**config.mk**
```make
export PLATFORM = asap7
export DESIGN_NAME = pixel_strip_seq
export DESIGN_NICKNAME = d
export VERILOG_FILES = /design/src/rtl/pixel_strip_seq.sv
export SDC_FILE = /design/constraint.sdc
export NUM_CORES = 1
export LEC_CHECK = 0
export ABC_AREA = 1
export BUFFER_PORTS_ARGS = -buffer_cell BUFx2_ASAP7_75t_R
export CAP_MARGIN = 20
export CORE_UTILIZATION = 35
export CORNER = TC
export DETAILED_ROUTE_END_ITERATION = 16
export HOLD_SLACK_MARGIN = 8.0
export PLACE_DENSITY_LB_ADDON = 0.1
export REMOVE_ABC_BUFFERS = 1
export SYNTH_ARGS = -nofsm -noshare
export SYNTH_HDL_FRONTEND = slang
export SYNTH_SLANG_ARGS = --single-unit
```
**constraint.sdc**
```tcl
# times in ps, capacitances in fF
create_clock -name clk -period 260 [get_ports clk]
set_input_delay 52 -clock clk [delete_from_list [all_inputs] [get_ports clk]]
set_output_delay 52 -clock clk [all_outputs]
set_load 0.5 [all_outputs]
```
**src/rtl/pixel_strip_seq.sv**
```systemverilog
// Frame sequencer for an addressable LED strip: holds a colour frame and
// feeds it pixel by pixel to a downstream serialiser, then holds the latch gap.
module pixel_strip_seq #(
    parameter int NUM_PIXELS     = 8,
    parameter int CLK_IN_RATE_HZ = 12_000_000,
    parameter int LATCH_US       = 80,
    parameter int ACK_TIMEOUT    = 64
) (
    input  logic        clk,
    input  logic        rst_n,
    input  logic        wr_en,
    input  logic [7:0]  wr_addr,
    input  logic [23:0] wr_data,
    input  logic        start,
    input  logic        pix_busy,
    output logic        pix_valid,
    output logic [7:0]  pixel_r,
    output logic [7:0]  pixel_g,
    output logic [7:0]  pixel_b,
    output logic        seq_busy,
    output logic        done,
    output logic        ack_err
);

    localparam int LATCH_CYCLES = CLK_IN_RATE_HZ / 1_000_000 * LATCH_US;
    localparam int LAT_N   = (LATCH_CYCLES < 1) ? 1 : LATCH_CYCLES;
    localparam int ACK_N   = (ACK_TIMEOUT < 1) ? 1 : ACK_TIMEOUT;
    localparam int CNT_MAX = (LAT_N > ACK_N) ? LAT_N : ACK_N;
    localparam int CW      = $clog2(CNT_MAX + 1);
    localparam int IW      = (NUM_PIXELS > 1) ? $clog2(NUM_PIXELS) : 1;

    localparam logic [IW-1:0] LAST    = IW'(NUM_PIXELS - 1);
    localparam logic [CW-1:0] LAT_END = CW'(LAT_N - 1);
    localparam logic [CW-1:0] ACK_END = CW'(ACK_N - 1);

    typedef enum logic [2:0] {
        IDLE,
        FETCH,
        ISSUE,
        WAIT_HI,
        WAIT_LO,
        LATCH,
        DONE
    } state_t;

    state_t        state;
    logic [IW-1:0] idx;
    logic [CW-1:0] cnt;
    logic [23:0]   mem [NUM_PIXELS];

    // Frame memory is deliberately not reset so a frame survives an abort.
    always_ff @(posedge clk) begin
        if (wr_en && (32'(wr_addr) < NUM_PIXELS)) begin
            mem[wr_addr[IW-1:0]] <= wr_data;
        end
    end

    always_ff @(posedge clk or negedge rst_n) begin
        if (!rst_n) begin
            state     <= IDLE;
            idx       <= '0;
            cnt       <= '0;
            pix_valid <= 1'b0;
            pixel_r   <= '0;
            pixel_g   <= '0;
            pixel_b   <= '0;
            seq_busy  <= 1'b0;
            done      <= 1'b0;
            ack_err   <= 1'b0;
        end else begin
            pix_valid <= 1'b0;
            done      <= 1'b0;
            unique case (state)
                IDLE: begin
                    if (start) begin
                        idx      <= '0;
                        seq_busy <= 1'b1;
                        state    <= FETCH;
                    end
                end
                FETCH: begin
                    {pixel_r, pixel_g, pixel_b} <= mem[idx];
                    pix_valid <= 1'b1;
                    state     <= ISSUE;
                end
                ISSUE: begin
                    cnt   <= '0;
                    state <= WAIT_HI;
                end
                WAIT_HI: begin
                    if (pix_busy) begin
                        state <= WAIT_LO;
                    end else if (cnt == ACK_END) begin
                        ack_err <= 1'b1;
                        state   <= WAIT_LO;
                    end else begin
                        cnt <= cnt + CW'(1);
                    end
                end
                WAIT_LO: begin
                    if (!pix_busy) begin
                        if (idx == LAST) begin
                            cnt   <= '0;
                            state <= LATCH;
                        end else begin
                            idx   <= idx + IW'(1);
                            state <= FETCH;
                        end
                    end
                end
                LATCH: begin
                    if (cnt == LAT_END) begin
                        done  <= 1'b1;
                        state <= DONE;
                    end else begin
                        cnt <= cnt + CW'(1);
                    end
                end
                DONE: begin
                    seq_busy <= 1'b0;
                    state    <= IDLE;
                end
                default: state <= IDLE;
            endcase
        end
    end

endmodule

```
==> metrics.txt, run 1 <==
number of global-route vias before repair 12100; worst hold path class input port to register; largest net degree at the start of global routing 47; Yosys Warn Count 1; Setup CP Type register to register; Adder-Cell Fraction of Synth Area 0; # setup viols final 11; final WL 4470 um; H-tree Lvls 1; Final Cell Area 220 um2; drt wl/cell 2.51 um; CTS tree done; Final Power 2350 uW; first-pass GRT wire length 6790 um; CP max FO 7; crit path from state[1]; FFs w/ async S/R, synth 0.186; routed wl M3 2110 um; Synth Instances 1476; Max-slew headroom 0.700; Achievable Freq 3780 MHz; post-synthesis compound-gate area fraction 0.202; Hold Fails Final Rpt 0; Core Region 567 um2; DR vias/cell 7.33; hold_sp wr_data[13]; die area 672 um2; R2R Path End cnt[1]; DR DRC count 0; WHS Path Cells 3; Slew @ Worst Pin 95.9 ps; critical-path cell list BUFx6f -> NAND2x2 -> BUFx6f -> NAND2x1 -> NOR2x1 -> AND3x1 -> NOR2x1 -> NOR2x2; Post-Syn Area 200 um2; clk slew on worst S/H paths 19 ps; Starting Density 0.353; synthesis-stage register bit count 236; Clock Tree Buf Depth 3; PD cells 10700 nW/um2; crit share post-route 1.02; Tmin final 264 ps; DR iter-0 viols 250; Lkg Pwr 0.214 uW; RSZ-0062 raised after global routing true; Die H 25.9 um; WP data arrival 333 ps; mean area per synthesized cell 0.136 um2; post-layout util 0.388; crit path capture type register; CP max stage delay 61 ps; Pre-antenna DRT Iters 4; Worst R2R Path Depth 8; CTS Buf Count 16; Yosys cell types 32; Root Buffer BUFx8; # diodes 0; final setup skew 7.65 ps; filler cell count 2781; Row Count 88; Synth Flop Type DFFHQNx1; Port Buffer Count 64; startpoint types register; Reg2Reg Setup Slack -4 ps; Setup WS pre-CTS -23.0 ps; fin nets 1633; Final ANT Viol Nets 0; I/O pin total 65; clock latency on the worst-skew pair 85 ps; register area 72.7 um2; Req. time, crit path 329 ps; area of the multi-input gates 107 um2; All-Layer GR Usage 0.0790; DPL Wire Length 2890 um; placed inst area 210 um2; M4 routed WL 207 um; Hold Path Sink mem[2][13]; post-synthesis xor/xnor area fraction 0.000801; RR Startpoint state[1]; Vias 13100; final setup margin -4.47 ps; share of cells above drive strength 1 0.179; number of max-cap violations 0; share of the yosys chip area belonging to registers 0.363; GPL Wtd Cong 0.543; DR top layer M5; Slew Viols, Final 0; Die Width 25.9 um; M2 wire length 2070 um; peak supply drop 4.59 mV; post-route setup TNS -29.3 ps; clock sink count 236; failing checks negative setup slack; global route total overflow 0; status finished with violations; largest family of logic cells by synthesized area simple AND/OR/NAND/NOR gates; slowest cell on the critical path DFFASRHQNx1; synth-to-layout area growth 9.88%; post-synthesis simple-gate area fraction 0.328
## cell type report
type / count / share of cell area
clock buffer: 25 / 0.0289
tie: 44 / 0.00874
multi-input combinational: 980 / 0.488
clock inverter: 3 / 0.00106
sequential: 236 / 0.330
inverter: 110 / 0.0228
timing repair buffer: 208 / 0.0970
tap: 176 / 0.0233
## sequential cells by signal (all words and copies together) (netlist names)
register   cells
mem          192
ack_err        1
pixel_r        8
idx            3
cnt           10
done           1
state          3
seq_busy       1
pix_valid      1
pixel_b        8
pixel_g        8
## metal layers
metal | vias to the layer above | GRT usage
M7 | - | 0
M6 | 0 | 0
M5 | 0 | 0.0130
M4 | 63 | 0.0125
M3 | 343 | 0.156
M2 | 7517 | 0.202
M1 | 5146 | -
## critical path: cells and delay by family, from the launching register on
family / cells / cell delay [ps]
and+or+nand+nor: 6 / 133
buffers and inverters: 2 / 50
DFF: 1 / 61
## cells in the mapped netlist, types with 2 or more instances
master	count	area, um2
AND2x2	3	0.262
AND3x1	10	0.875
AND4x1	24	2.45
AO21x1	294	25.7
AO221x1	24	3.50
AOI21x1	40	4.67
BUFx12f	22	5.77
BUFx2	106	7.73
BUFx3	2	0.175
BUFx4f	16	1.87
BUFx6f	6	0.875
DFFASRHQNx1	44	16.7
DFFHQNx1	192	56.0
INVx1	106	4.64
INVx2	3	0.175
NAND2x1	213	18.6
NAND2x2	3	0.437
NAND3x1	198	31.8
NOR2x1	31	2.71
NOR2x2	21	3.06
NOR3x1	2	0.321
OA21x2	2	0.204
OAI21x1	53	6.18
OR2x2	3	0.262
OR3x1	51	4.46
## worst max-delay path by stage
stage | endpoint | slack [ps] | cells after the start
3_3_place_gp | mem[7][12] | -22 | 8
3_5_place_dp | mem[5][12] | -23 | 8
6_report | cnt[1] | -4 | 8
5_1_grt | cnt[5] | -12 | 8
2_1_floorplan | pixel_b[0] | -561 | 5
4_1_cts | cnt[5] | -3 | 7
## metrics by stage
step	hold slack (ps)	cells
floorplan	30.8	1367
global placement	61.1	1737
detailed placement	61.4	1737
CTS	8.72	1776
global route	8.44	1782
finish	12.4	1782
## cell usage in the layout, fill, tap and decap left out, drive strengths merged, types with 10 or more instances in the layout
master,count
OAI21,53
NAND2,216
AND3,10
NOR2,54
AND4,24
DFFASRHQN,44
INV,113
AO21,294
OR3,51
AOI21,40
DFFHQN,192
TIEHI,44
AO221,24
BUF,233
NAND3,200
## where the power goes
group | switching, uW | internal, uW
registers | 40.2 | 1110
clock network | 410 | 512
logic | 160 | 115
## cell families (layout without fill, tap and decap cells)
family,after synthesis,count (layout)
AOI/OAI and AO/OA,414,414
xor gates and xnor gates,1,1
buffers and inverters,262,346
DFF,236,236
other,1,44
and+or+nand+nor,562,565
## timing repair
item	CTS	global route
hold buffers	4	0
gates resized for setup	10	33
setup endpoints to repair	15	40
pin swaps	15	19
setup buffers	4	5
gates cloned	3	2
endpoints found under the hold margin	14	0
No activity file was read; power rests on OpenSTA's default activity.
==> inputs of run 2 (changes only) <==
==> constraint.sdc (replaced) <==
# times in ps, capacitances in fF
create_clock -name clk -period 340 [get_ports clk]
set_input_delay 68 -clock clk [delete_from_list [all_inputs] [get_ports clk]]
set_output_delay 68 -clock clk [all_outputs]
set_load 0.5 [all_outputs]
==> run 2 against run 1 <==
- the run now ends clean
- die area did not move
- global-route usage fell by 0.27 points
- first-iteration DRC count fell by 29%
- cell count fell by 4.7%
- sequential share of layout area rose by 1.7 points
- critical endpoint is now cnt[4]
- highest routed layer unchanged
==> metrics.txt, run 2 (synthesized netlist as in run 1, its figures left out) <==
Comb power frac 0.118 (about the same); WP data arrival 360 ps (+27 ps); Core Region 567 um2 (unchanged); die area 672 um2 (unchanged); Largest register FFs 192 (unchanged); WHS Path Cells 3 (unchanged); hold_sp start; RSZ-0062 raised after global routing false; PD cells 8390 nW/um2 (-21%); Row Count 88 (unchanged); DPL Wire Length 2600 um (-9.8%); final setup skew 7.91 ps (+0.269 ps); peak supply drop 3.41 mV (-26%); CTS Buf Count 16 (unchanged); Root Buffer BUFx8; NetSw 461 uW (-24%); Starting Density 0.353 (unchanged); global route total overflow 0 (unchanged); register area 72.7 um2 (unchanged); R2R Path End cnt[4]; largest net degree at the start of global routing 73 (+55%); CP max stage delay 76 ps (+15 ps); crit share post-route 0.876 (-0.141); All-Layer GR Usage 0.0763 (-0.00265); Req. time, crit path 402 ps (+74 ps); DR iter-0 viols 178 (-29%); Slew @ Worst Pin 126 ps (+30.0 ps); final setup margin 42.2 ps (+46.7 ps); CP max FO 10 (+3); clock latency on the worst-skew pair 86 ps (about the same); worst hold path class input port to register; buffers and inverters on the worst path 0 (-2); filler cell count 2734 (-1.7%); Vias 12600 (-3.2%); DR vias/cell 7.45 (+1.6%); Port Buffer Count 64 (unchanged); CTS tree done; slowest cell on the critical path DFFASRHQNx1; Die Width 25.9 um (unchanged); Fin Hold WS 13.3 ps (+0.900 ps); Switching Share 0.262 (+0.00249); fin nets 1549 (-5.1%); Setup WS pre-CTS 30.5 ps (+53.5 ps); routed wl M3 2030 um (-3.6%); Clk pwr share 0.381 (-0.011); post-cts sizing count 0 (-10); crit path from cnt[0]; M2 wire length 1970 um (-4.8%); Most common cell on crit path NOR2x2; drt wl/cell 2.53 um (+0.82%); DR DRC count 0 (unchanged); RR Startpoint cnt[0]; clock sink count 236 (unchanged); final WL 4300 um (-3.9%); register share of total power 0.501 (+0.010); critical path's top delay family simple AND/OR/NAND/NOR gates; Hold Fails Final Rpt 0 (unchanged); Final ANT Viol Nets 0 (unchanged); Setup CP Type register to register; number of global-route vias before repair 11700 (-3.7%); H-tree Lvls 1 (unchanged); critical-path cell list NOR2x2 -> NAND2x2 -> NOR2x2 -> NAND2x1 -> NOR2x1 -> NOR2x2 -> AOI21x1 -> NOR2x2; Max-slew headroom 0.607 (-0.0936); placed inst area 203 um2 (-3.2%); Reg2Reg Setup Slack 42 ps (+47 ps); Pint 1300 uW (-25%); number of max-cap violations 0 (unchanged); startpoint types register; Lkg Pwr 0.190 uW (-11%); Pre-antenna DRT Iters 4 (unchanged); Final Cell Area 210 um2 (-4.8%); Worst R2R Path Depth 8 (unchanged); # diodes 0 (unchanged); M4 routed WL 216 um (+4.3%); GPL Wtd Cong 0.527 (-3.0%); commonest non-fill, non-tap cells in the layout AO21x1, NAND2x1, NAND3x1; Hold Path Sink seq_busy; Slew Viols, Final 0 (unchanged); # setup viols final 0 (-11); I/O pin total 65 (unchanged); share of cells above drive strength 1 0.129 (-0.0499); # Post-CTS Setup Buffers 0 (-4); Die H 25.9 um (unchanged); synth-to-layout area growth 4.61%; status complete, no violations; Achievable Freq 3360 MHz (-11%); Tmin final 298 ps (+33.3 ps); most common cell after layout, fill and taps aside AO21x1; clk slew on worst S/H paths 15 ps (-4 ps); crit path capture type register; Clock Tree Buf Depth 3 (unchanged); area of the multi-input gates 106 um2 (-1.1%); first-pass GRT wire length 6560 um (-3.5%)
[run 2: cell types whose count changed in the layout (fill, tap and decap cells not counted), moves of 3 or more]
| cell | previous run | this run |
|---|---|---|
| NOR2x2 | 25 | 21 |
| NAND2x2 | 6 | 3 |
| NAND2x1 | 210 | 213 |
| BUFx10 | 3 | 6 |
| BUFx6f | 53 | 23 |
| NAND3x2 | 4 | 1 |
| BUFx12f | 5 | 0 |
| BUFx3 | 79 | 33 |
[run 2: power groups by stage]
stage          Clock [uW]  Sequential [uW]  Combinational [uW]
5_1_grt               708              883                 219
3_3_place_gp            0              906                 207
6_report              670              882                 207
3_5_place_dp            0              906                 208
2_1_floorplan           0              902                 152
4_1_cts               684              883                 209
[run 2: worst reg2reg max path, stage by stage, from the launching register on]
cell and delay [ps]:
DFFASRHQNx1 76, NOR2x2 32, NAND2x2 25, NOR2x2 22, NAND2x1 24, NOR2x1 24, NOR2x2 36, AOI21x1 24
NOR2x2 13
[run 2: what timing repair did]
action                                  CTS  global route
endpoints found under the setup margin    0             0
endpoints found under the hold margin    29             0
hold buffers                              1             0
[run 2: cell type report]
type / count / share of cell area
clock inverters: 2 / 0.000904
inverters: 110 / 0.0236
well taps: 176 / 0.0245
flip-flops and latches: 236 / 0.347
tie cells: 44 / 0.00918
repair buffers: 127 / 0.0593
clock buffers: 26 / 0.0285
multi-input cells: 977 / 0.507
[run 2: layer usage]
| metal | vias to the layer above | GRT usage | share of wire |
|---|---|---|---|
| M1 | 4978 | - | - |
| M2 | 7220 | 0.193 | 0.46 |
| M3 | 382 | 0.152 | 0.47 |
| M4 | 67 | 0.0137 | 0.050 |
| M5 | 0 | 0.0123 | 0.018 |
| M6 | 0 | 0 | 0 |
| M7 | - | 0 | 0 |
[run 2: worst max-delay path by stage]
stage,endpoint,slack [ps],depth (start not counted)
floorplan,pixel_b[0],-481,5
global route,cnt[3],29,8
global placement,mem[4][5],34,8
CTS,cnt[4],39,8
finish,cnt[4],42,8
detailed placement,mem[6][5],30,8
[run 2: metrics by stage]
stage                     power [uW]  setup TNS (ps)  std cells  utilization
final                           1760               0       1698        0.370
after global routing            1810               0       1698        0.370
after CTS                       1780               0       1698        0.370
after detailed placement        1110               0       1669        0.359
after global placement          1110               0       1669        0.359
after floorplan                 1050          -59640       1367            -
==> inputs of run 3 (changes only) <==
--- a/config.mk
+++ b/config.mk
@@ -5,7 +5,6 @@
 export SDC_FILE = /design/constraint.sdc
 export NUM_CORES = 1
 export LEC_CHECK = 0
-export ABC_AREA = 1
 export BUFFER_PORTS_ARGS = -buffer_cell BUFx2_ASAP7_75t_R
 export CAP_MARGIN = 20
 export CORE_UTILIZATION = 35
@@ -13,7 +12,9 @@
 export DETAILED_ROUTE_END_ITERATION = 16
 export HOLD_SLACK_MARGIN = 8.0
 export PLACE_DENSITY_LB_ADDON = 0.1
+export RECOVER_POWER = 50
 export REMOVE_ABC_BUFFERS = 1
+export SETUP_SLACK_MARGIN = 15.0
 export SYNTH_ARGS = -nofsm -noshare
 export SYNTH_HDL_FRONTEND = slang
 export SYNTH_SLANG_ARGS = --single-unit
==> run 3 against run 2 <==
- global-route usage shrank 0.51 points
- via count down 16%
- critical path type unchanged
- die area down 17%
- register-to-register slack worse by 4 ps
- sequential cell count unchanged
- combinational power rose to 5.5 times the previous value
- clock skew is 0.51 ps lower
- synthesized area down 19%
==> metrics.txt, run 3 <==
die area 557 um2 (-17%); status complete, no violations; # setup viols final 0 (unchanged); area of the multi-input gates 77.3 um2 (-27%); CTS tree done; crit share post-route 0.889 (+0.0131); clock sink count 236 (unchanged); Die H 23.6 um (-9.0%); Clock Tree Buf Depth 3 (unchanged); first-pass GRT wire length 5150 um (-21%); Pre-antenna DRT Iters 4 (unchanged); Core Region 460 um2 (-19%); clk slew on worst S/H paths 18 ps (+2 ps); placed inst area 172 um2 (-16%); Starting Density 0.355 (+0.00192); most common cell after layout, fill and taps aside NAND2x1; Root Buffer BUFx8; register area 72.7 um2 (unchanged); Synth top cells by count NAND2x1, OA21x2, DFFHQNx1; DR vias/cell 7.06 (-5.2%); Post-Syn Area 163 um2 (-19%); filler cell count 2249 (-18%); clock latency on the worst-skew pair 84 ps (about the same); Lkg Pwr 0.161 uW (-15%); Tmin final 302 ps (+4.45 ps); FFs w/ async S/R, synth 0.186 (unchanged); M4 routed WL 167 um (-23%); Die Width 23.6 um (-9.0%); Synth Instances 1255 (-15%); crit path capture type register; Setup CP Type register to register; share of cells above drive strength 1 0.335 (+0.206); peak supply drop 8.33 mV (+140%); Largest register FFs 192 (unchanged); synthesis-stage register bit count 236 (unchanged); top cells by area, synth DFFHQNx1, NAND2x1, OA21x2; hold_sp wr_data[14]; fin nets 1369 (-12%); Slew Viols, Final 0 (unchanged); RSZ-0062 raised after global routing false; largest net degree at the start of global routing 50 (-32%); Yosys Warn Count 1 (unchanged); I/O pin total 65 (unchanged); Slew @ Worst Pin 229 ps (+103 ps); startpoint types register; final setup skew 7.40 ps (-0.511 ps); Synth Flop Type DFFHQNx1; DPL Wire Length 2100 um (-19%); final WL 3330 um (-23%); DR DRC count 0 (unchanged); # diodes 0 (unchanged); top-count cell post-synth NAND2x1; drt wl/cell 2.22 um (-12%); crit path from cnt[1]; DP Cell Count 1471 (-12%); Hold Fails Final Rpt 0 (unchanged); All-Layer GR Usage 0.0712 (-0.00510); commonest non-fill, non-tap cells in the layout NAND2x1, OA21x2, DFFHQNx1; RR Startpoint cnt[1]; H-tree Lvls 1 (unchanged); M2 wire length 1630 um (-17%); number of max-cap violations 0 (unchanged); mean area per synthesized cell 0.130 um2 (-4.2%); synth-to-layout area growth 8.65%; PD cells 16300 nW/um2 (+94%); share of the yosys chip area belonging to registers 0.445 (+0.0824); DR top layer M5; Yosys cell types 31 (-3.1%); Final Cell Area 177 um2 (-15%); number of global-route vias before repair 9340 (-20%); Vias 10600 (-16%); DR iter-0 viols 161 (-9.6%); Synth top area share 0.343 (+0.0635); routed wl M3 1450 um (-29%); Port Buffer Count 64 (unchanged); Row Count 79 (-10%); Fin Hold WS 17.7 ps (+4.46 ps); cell taking the most area after synthesis DFFHQNx1; Final ANT Viol Nets 0 (unchanged); worst hold path class input port to register; WP data arrival 377 ps (+18 ps); Max-slew headroom 0.284 (-0.323); Non-Filler Instances 1500 (-12%); Achievable Freq 3310 MHz (-1.5%); global route total overflow 0 (unchanged); Req. time, crit path 415 ps (+13 ps); CP max FO 9 (-1); CTS Buf Count 16 (unchanged); GPL Wtd Cong 0.531 (+0.80%)
## run 3: cell types whose count changed after synthesis, moves of 23 or more
cell | before | now
BUFx3 | 2 | 25
AO21x1 | 294 | 76
AO221x1 | 24 | 0
OAI21x1 | 53 | 26
AOI21x1 | 40 | 3
NAND2x1 | 213 | 246
OA21x2 | 2 | 202
NAND3x1 | 198 | 1
BUFx2 | 106 | 51
OR2x2 | 3 | 27
OA211x2 | 0 | 72
## run 3: per-stage QoR
step | utilization | setup slack (ps) | total power, uW | setup TNS (ps)
detailed placement | 0.373 | 13.9 | 2220 | 0
finish | 0.386 | 37.8 | 2890 | 0
CTS | 0.388 | 37.3 | 2920 | 0
global placement | 0.373 | 14.9 | 2220 | 0
global route | 0.386 | 29.6 | 3000 | 0
floorplan | - | -629 | 1900 | -32260
## run 3: repair_timing
item | in CTS | in global routing
resized for setup | 0 | 0
setup endpoints to repair | 0 | 0
hold buffers | 1 | 0
setup buffers | 0 | 0
hold endpoints to repair | 20 | 0
## run 3: cell type report
type / instances / share of cell area
Clock inverter: 1 / 0.000411
Sequential cell: 236 / 0.410
Inverter: 123 / 0.0304
Tie cell: 44 / 0.0109
Tap cell: 158 / 0.0260
Timing Repair Buffer: 107 / 0.0493
Clock buffer: 27 / 0.0376
Multi-Input combinational cell: 804 / 0.436
## run 3: worst max-delay path, stage by stage, from the launching register on
cell and delay (ps):
DFFASRHQNx1 75, OR4x1 59, OR4x1 48, AO32x1 56
AND3x1 27, AO21x2 25
## run 3: path summary, 6_finish.rpt
| path | cells past startpoint | slack, ps | to |
|---|---|---|---|
| max | 5 | 38 | cnt[7] |
| min | 2 | 18 | mem[4][14] |
| max reg2reg | 5 | 38 | cnt[7] |
| max in group asynchronous | 3 | 230 | pixel_g[7] |
| min in group asynchronous | 3 | 56 | pixel_g[2] |
| min reg2reg | 1 | 56 | ack_err |
## run 3: metal layers
metal  GRT usage  up-vias
M7             0        -
M6             0        0
M5        0.0136        0
M4        0.0125       54
M3         0.131      283
M2         0.192     6009
M1             -     4241
## run 3: kinds of logic after synthesis
kind of cell              share of synthesized area
buffers and inverters                        0.0812
other                                      0.000268
DFF                                           0.445
xor gates and xnor gates                   0.000982
and+or+nand+nor                               0.224
AOI/OAI and AO/OA                             0.248
## run 3: power by group
group	internal (uW)	total (uW)	switching (uW)
Combinational	599	1140	546
Sequential	963	1040	73.0
Clock	407	708	301
